`config.mk`:
```
export PLATFORM = asap7
export DESIGN_NAME = if_fetch_unit_flat
export DESIGN_NICKNAME = d
export VERILOG_FILES = /design/src/rtl/pipeline_pkg.sv /design/src/rtl/if_fetch_unit_if.sv /design/src/rtl/btb_dm.sv /design/src/rtl/if_fetch_unit.sv /design/src/flat_wrapper.sv
export SDC_FILE = /design/constraint.sdc
export NUM_CORES = 1
export LEC_CHECK = 0
export BUFFER_PORTS_ARGS = -buffer_cell BUFx2_ASAP7_75t_R
export CAP_MARGIN = 5
export CORE_UTILIZATION = 40
export CORNER = TC
export CTS_CLUSTER_DIAMETER = 40
export DETAILED_ROUTE_END_ITERATION = 12
export REMOVE_ABC_BUFFERS = 1
export SLEW_MARGIN = 15
export SYNTH_ARGS = -nofsm -noshare
export SYNTH_HDL_FRONTEND = slang
export SYNTH_SLANG_ARGS = --single-unit
```
`constraint.sdc`:
```
# times in ps, capacitances in fF
create_clock -name clk -period 630 [get_ports clk]
set_clock_uncertainty 10 [all_clocks]
set_input_delay 126 -clock clk [delete_from_list [all_inputs] [get_ports clk]]
set_output_delay 126 -clock clk [all_outputs]
set_load 5 [all_outputs]
```
`src/rtl/pipeline_pkg.sv`:
```
// Shared front-end pipeline definitions: NOP encoding, reset-PC default,
// 2-bit branch counter encodings and the BTB update payload.
package pipeline_pkg;

  localparam int unsigned XLEN             = 32;
  localparam logic [31:0] NOP              = 32'h0000_0013;
  localparam logic [31:0] RESET_PC_DEFAULT = 32'h0000_0000;

  // 2-bit saturating direction counter; bit 1 is the taken prediction.
  typedef enum logic [1:0] {
    CTR_SNT = 2'b00,
    CTR_WNT = 2'b01,
    CTR_WT  = 2'b10,
    CTR_ST  = 2'b11
  } ctr_e;

  // Resolved control-flow update; pc is a word address (byte bits dropped).
  typedef struct packed {
    logic        valid;
    logic        taken;
    logic [29:0] pc_w;
    logic [31:0] target;
  } btb_upd_t;

  // Saturating step of the direction counter toward the observed outcome.
  function automatic ctr_e ctr_next(input ctr_e c, input logic taken);
    ctr_e n;
    n = c;
    if (taken) begin
      if (c != CTR_ST) n = ctr_e'(2'(c) + 2'd1);
    end else begin
      if (c != CTR_SNT) n = ctr_e'(2'(c) - 2'd1);
    end
    return n;
  endfunction

endpackage

```
`src/rtl/if_fetch_unit_if.sv`:
```
// Fetch-stage bus bundle.
//   master: pipeline/memory side (drives control, update, imem_rdata)
//   slave : fetch unit (drives imem_addr and the IF/ID payload)
interface if_fetch_unit_if;
  logic        en;
  logic        redirect;
  logic [31:0] redirect_pc;
  logic        upd_valid;
  logic [31:0] upd_pc;
  logic        upd_taken;
  logic [31:0] upd_target;
  logic [31:0] imem_addr;
  logic [31:0] imem_rdata;
  logic [31:0] pc_out;
  logic [31:0] instr_out;
  logic        predictedTaken_out;
  logic [31:0] predictedTarget_out;

  modport master (
    output en, redirect, redirect_pc, upd_valid, upd_pc, upd_taken, upd_target,
    output imem_rdata,
    input  imem_addr, pc_out, instr_out, predictedTaken_out, predictedTarget_out
  );

  modport slave (
    input  en, redirect, redirect_pc, upd_valid, upd_pc, upd_taken, upd_target,
    input  imem_rdata,
    output imem_addr, pc_out, instr_out, predictedTaken_out, predictedTarget_out
  );
endinterface

```
`src/rtl/btb_dm.sv`:
```
// Direct-mapped branch target buffer with 2-bit direction counters.
// Ports: clk, rst_n; lookup_pc_i (word address) -> pred_taken_c_o,
// pred_target_c_o (combinational); upd_i (resolved branch update).
module btb_dm
  import pipeline_pkg::*;
#(
  parameter int unsigned BTB_ENTRIES = 16
) (
  input  logic        clk,
  input  logic        rst_n,
  input  logic [29:0] lookup_pc_i,
  output logic        pred_taken_c_o,
  output logic [31:0] pred_target_c_o,
  input  btb_upd_t    upd_i
);

  localparam int unsigned IDX   = $clog2(BTB_ENTRIES);
  localparam int unsigned TAG_W = 30 - IDX;

  logic [BTB_ENTRIES-1:0] valid_q;
  logic [TAG_W-1:0]       tag_q    [BTB_ENTRIES];
  logic [31:0]            target_q [BTB_ENTRIES];
  ctr_e                   ctr_q    [BTB_ENTRIES];

  logic [IDX-1:0]   lk_idx, up_idx;
  logic [TAG_W-1:0] lk_tag, up_tag;
  logic             lk_hit, up_hit;

  assign lk_idx = lookup_pc_i[IDX-1:0];
  assign lk_tag = lookup_pc_i[29:IDX];
  assign up_idx = upd_i.pc_w[IDX-1:0];
  assign up_tag = upd_i.pc_w[29:IDX];

  // Lookup reads the registered contents, so a same-cycle update is not seen.
  assign lk_hit          = valid_q[lk_idx] && (tag_q[lk_idx] == lk_tag);
  assign pred_taken_c_o  = lk_hit && ctr_q[lk_idx][1];
  assign pred_target_c_o = pred_taken_c_o ? target_q[lk_idx] : 32'h0;

  assign up_hit = valid_q[up_idx] && (tag_q[up_idx] == up_tag);

  // Valid bits are the only reset state; payload is masked while invalid.
  always_ff @(posedge clk or negedge rst_n) begin
    if (!rst_n) begin
      valid_q <= '0;
    end else if (upd_i.valid && !up_hit && upd_i.taken) begin
      valid_q[up_idx] <= 1'b1;
    end
  end

  // Payload: train on hit, allocate weak-taken on a taken miss.
  always_ff @(posedge clk) begin
    if (upd_i.valid) begin
      if (up_hit) begin
        ctr_q[up_idx] <= ctr_next(ctr_q[up_idx], upd_i.taken);
        if (upd_i.taken) target_q[up_idx] <= upd_i.target;
      end else if (upd_i.taken) begin
        tag_q[up_idx]    <= up_tag;
        target_q[up_idx] <= upd_i.target;
        ctr_q[up_idx]    <= CTR_WT;
      end
    end
  end

endmodule

```
`src/rtl/if_fetch_unit.sv`:
```
// Instruction fetch unit: PC register, next-PC selection and BTB prediction.
// Ports: clk, rst_n (async, active-low), bus (if_fetch_unit_if.slave) carrying
// stall/redirect control, BTB update, imem address/data and IF/ID outputs.
module if_fetch_unit
  import pipeline_pkg::*;
#(
  parameter logic [31:0] RESET_PC    = RESET_PC_DEFAULT,
  parameter int unsigned BTB_ENTRIES = 16
) (
  input  logic            clk,
  input  logic            rst_n,
  if_fetch_unit_if.slave  bus
);

  logic [31:0] pc_q, pc_d;
  logic        pred_taken;
  logic [31:0] pred_target;
  btb_upd_t    upd;

  assign upd = '{valid:  bus.upd_valid,
                 taken:  bus.upd_taken,
                 pc_w:   bus.upd_pc[31:2],
                 target: bus.upd_target};

  btb_dm #(.BTB_ENTRIES(BTB_ENTRIES)) u_btb (
    .clk             (clk),
    .rst_n           (rst_n),
    .lookup_pc_i     (pc_q[31:2]),
    .pred_taken_c_o  (pred_taken),
    .pred_target_c_o (pred_target),
    .upd_i           (upd)
  );

  // Next PC: redirect beats stall, stall beats prediction.
  always_comb begin
    pc_d = pc_q + 32'd4;
    if (bus.redirect)     pc_d = {bus.redirect_pc[31:2], 2'b00};
    else if (!bus.en)     pc_d = pc_q;
    else if (pred_taken)  pc_d = {pred_target[31:2], 2'b00};
  end

  always_ff @(posedge clk or negedge rst_n) begin
    if (!rst_n) pc_q <= RESET_PC;
    else        pc_q <= pc_d;
  end

  assign bus.imem_addr           = pc_q;
  assign bus.pc_out              = pc_q;
  assign bus.instr_out           = bus.imem_rdata;
  assign bus.predictedTaken_out  = pred_taken;
  assign bus.predictedTarget_out = pred_target;

  // Byte-offset bits are forced to word alignment and never consumed.
  logic unused_c;
  assign unused_c = ^{bus.upd_pc[1:0], bus.redirect_pc[1:0], pred_target[1:0]};

endmodule

```
`src/flat_wrapper.sv`:
```
// flat-port wrapper written by rule: the top's interface ports become plain ports
module if_fetch_unit_flat import pipeline_pkg::*;
#(
  parameter logic [31:0] RESET_PC    = RESET_PC_DEFAULT,
  parameter int unsigned BTB_ENTRIES = 16
)
  (clk, rst_n, bus_en, bus_redirect, bus_redirect_pc, bus_upd_valid, bus_upd_pc, bus_upd_taken, bus_upd_target, bus_imem_rdata, bus_imem_addr, bus_pc_out, bus_instr_out, bus_predictedTaken_out, bus_predictedTarget_out);
  if_fetch_unit_if bus_i ();
  input  logic clk;
  input  logic rst_n;
  input wire logic [$bits(bus_i.en)-1:0] bus_en;
  input wire logic [$bits(bus_i.redirect)-1:0] bus_redirect;
  input wire logic [$bits(bus_i.redirect_pc)-1:0] bus_redirect_pc;
  input wire logic [$bits(bus_i.upd_valid)-1:0] bus_upd_valid;
  input wire logic [$bits(bus_i.upd_pc)-1:0] bus_upd_pc;
  input wire logic [$bits(bus_i.upd_taken)-1:0] bus_upd_taken;
  input wire logic [$bits(bus_i.upd_target)-1:0] bus_upd_target;
  input wire logic [$bits(bus_i.imem_rdata)-1:0] bus_imem_rdata;
  output wire logic [$bits(bus_i.imem_addr)-1:0] bus_imem_addr;
  output wire logic [$bits(bus_i.pc_out)-1:0] bus_pc_out;
  output wire logic [$bits(bus_i.instr_out)-1:0] bus_instr_out;
  output wire logic [$bits(bus_i.predictedTaken_out)-1:0] bus_predictedTaken_out;
  output wire logic [$bits(bus_i.predictedTarget_out)-1:0] bus_predictedTarget_out;
  assign bus_i.en = bus_en;
  assign bus_i.redirect = bus_redirect;
  assign bus_i.redirect_pc = bus_redirect_pc;
  assign bus_i.upd_valid = bus_upd_valid;
  assign bus_i.upd_pc = bus_upd_pc;
  assign bus_i.upd_taken = bus_upd_taken;
  assign bus_i.upd_target = bus_upd_target;
  assign bus_i.imem_rdata = bus_imem_rdata;
  assign bus_imem_addr = bus_i.imem_addr;
  assign bus_pc_out = bus_i.pc_out;
  assign bus_instr_out = bus_i.instr_out;
  assign bus_predictedTaken_out = bus_i.predictedTaken_out;
  assign bus_predictedTarget_out = bus_i.predictedTarget_out;
  if_fetch_unit #(.RESET_PC(RESET_PC), .BTB_ENTRIES(BTB_ENTRIES)) u_core (.clk(clk), .rst_n(rst_n), .bus(bus_i));
endmodule
```
==> results.cfg <==
[outcome]
status = finished with violations
violations = negative setup slack

[cts]
cts_max_path_buffers = 3
insertion_delay_ps = 102
cts_buffers = 54
cts_tree = built
clockRootBuffer = BUFx16f
htree_num_levels = 2
clk_pin_slew_worst_paths_ps = 19
cts.sinks = 1006

[placement]
port_buffers = 190
hpwl_um = 17100
place.gp.congestion = 0.616

[setup_path]
arrival_ps = 646
rr_worst_depth = 18
path_buf_inv = 7
crit_type = reg2out
critPathRequiredTime_ps = 494
rr_endpoint = u_core.bus.imem_addr[2]$_DFFE_PN0P_
crit_fanout = 11
slowest_stage = DFFASRHQNx1
crit_end = bus_predictedTarget_out[10]
endpoint_kind = primary output
cpPeakStageDelay_ps = 62
r2r-start = u_core.bus.imem_addr[3]$_DFFE_PN0P_
crit_chain = BUFx3 -> BUFx3 -> INVx5 -> BUFx12f -> NAND2x1 -> OA211x2 -> OA33x2 -> AO33x2 -> AO21x1 -> OR4x1 -> OR3x1 -> INVx3 -> BUFx6f -> OA21x2 -> BUFx6f
path_depth = 15
cpLargestDelayFamily = compound AO/OA/AOI/OAI gates
crit_start = u_core.bus.imem_addr[3]$_DFFE_PN0P_
start_kind = flop
r2r_setup_slack_ps = 8

[logic_synthesis]
synth_area_leaders = DFFHQNx1 35%, AO21x1 9.3%, OA21x2 6.5%
synthCells = 6387
synth.cell_area_um2 = 790
synth_top_area_share_pct = 35.5
synth.avg_cell_area_um2 = 0.124
synthFlopType = DFFHQNx1
synth_top_cell_by_area = DFFHQNx1
ys_types = 47
yosysSeqAreaShare_pct = 37.7
ys_ff_latch = 1006
yosys-top-cells-count = 960 x DFFHQNx1, 835 x AO21x1, 650 x BUFx2
synth-async-reset-ratio_pct = 4.57
synth_most_common_cell = DFFHQNx1
yosysWarnings = 1

[flow_run]
maxCapViolations = 0

[floorplanning]
die_h_um = 46.4
rows = 164
start_util_pct = 40.2
dieArea_um2 = 2160
coreArea_um2 = 1970
dieWidth_um = 46.4
io_pins = 263

[final_layout]
num-nets-final = 6666
syn2layout_area_growth_pct = 8.84
drive_above_1_share_pct = 34.8
fill_cells = 9622
post-route-util_pct = 43.7
n_antenna_cell = 0

[route]
vias = 63100
first_pass_iters = 5
routed_wl_um = 25700
wl_per_cell_um = 3.68
avgViaCountPerCell = 9.03
route.detailed.drc = 0
ant_nets = 0
drt_iter0_markers = 1700

[grt]
grt.total_usage_pct = 13.7
grt_pass1_vias = 52300
grt_pass1_wl_um = 35500
grt.overflow.total = 0
grt_max_degree = 80

[timing]
slew_headroom_pct = 22.5
final-hold-violation-count = 0
rsz0062_at_grt = yes
fin_crit_sh_pct = 124
setup_viol = 33
final_max_slew_viol_count = 0
setup_slack_ps = -152
max_freq_mhz = 1280
min_period_ps = 782
worst_hold_slack_ps = 25.2
tightest_slew_ps = 248

[power_and_ir_drop]
vdd_drop_max_v = 0.00289
p_per_area_nw_per_um2 = 7720
power_leakage_nw = 759

[min_path]
holdCritPathClass = in2async
where the power goes:
part | switching (mW) | internal [mW]
Clock | 0.721 | 1.01
Sequential | 0.327 | 2.58
Combinational | 0.895 | 1.10
per-layer routing:
metal  global-route usage (%)  share of wire [%]  wire (µm)
M4                       3.27                 13       3250
M3                       27.7                 48      12300
M2                       33.2                 37       9530
M5                       2.15                2.5        636
M6                      0.218               0.17         43
M7                          0                  0          0
state kept, by name (all words and copies together), names as in the netlist:
signal	flops
u_core.u_btb.ctr_q	32
u_core.u_btb.tag_q	416
u_core.u_btb.target_q	512
u_core.bus.imem_addr	30
u_core.u_btb.valid_q	16
worst min-delay path by stage:
stage	startpoint	to	slack, ps	depth (start not counted)
global placement	u_core.u_btb.tag_q[5][11]$_DFFE_PP_	u_core.u_btb.tag_q[5][11]$_DFFE_PP_	45	1
global route	rst_n	u_core.u_btb.valid_q[8]$_DFFE_PN0P_	15	1
floorplan	u_core.u_btb.tag_q[5][11]$_DFFE_PP_	u_core.u_btb.tag_q[5][11]$_DFFE_PP_	43	1
finish	rst_n	u_core.u_btb.valid_q[11]$_DFFE_PN0P_	25	1
CTS	rst_n	u_core.u_btb.valid_q[14]$_DFFE_PN0P_	9	1
detailed placement	u_core.u_btb.tag_q[5][11]$_DFFE_PP_	u_core.u_btb.tag_q[5][11]$_DFFE_PP_	46	1
cell type report:
type	instances	area, µm²	area share [%]
Timing Repair Buffer	735	75.7	8.81
Inverter	479	21.2	2.46
Tap cell	411	12.0	1.39
Clock inverter	14	2.26	0.263
Clock buffer	87	28.4	3.30
Sequential cell	1006	297	34.6
Multi-Input combinational cell	4206	420	48.9
Tie cell	50	2.19	0.254
cell usage in the layout, fill, tap and decap left out, types with 42 or more instances in the layout:
cell type    netlist  routed
OAI21x1          227     227
AND4x1            47      42
OR4x1             46      46
OR3x1            415     414
NAND2x1          437     437
DFFHQNx1         960     960
BUFx3             41     376
DFFASRHQNx1       46      46
AND2x2           305     302
INVx1            478     472
BUFx2            650     167
TIEHIx1            1      46
OA222x2           90      90
BUFx6f             2     172
AND3x1            60      59
OA211x2          397     397
BUFx24             0      53
AO21x1           835     835
NOR2x1           537     536
OA21x2           501     501
stage by stage:
step                      setup slack, ps  cell area, µm²  total power [mW]  std cells  TNS [ps]
final                                -152             859              6.63       6988     -4478
after global routing                 -162             859              6.78       6988     -4865
after CTS                            -146             857              6.61       6983     -4425
after detailed placement            -61.0             822              4.92       6866    -16167
after global placement              -58.5             822              4.91       6866    -15728
after floorplan                     -2886             740              4.60       5741   -626703
repair_timing:
item | in CTS | in global routing
endpoints found under the setup margin | 33 | 33
resized for setup | 79 | 67
cloned | 3 | 0
hold buffers | 0 | 0
setup buffers | 14 | 5
pin swaps | 8 | 4
logic make-up after synthesis:
| kind of cell | share of synthesized area, % |
|---|---|
| other | 0.0111 |
| buffers and inverters | 9.16 |
| AO/OA/AOI/OAI | 30.7 |
| flip-flops | 37.7 |
| adder cells (fa/ha/maj) | 0.0332 |
| XOR/XNOR | 0.753 |
| AND/OR/NAND/NOR | 21.6 |
Power figures use the tool's default switching activity.
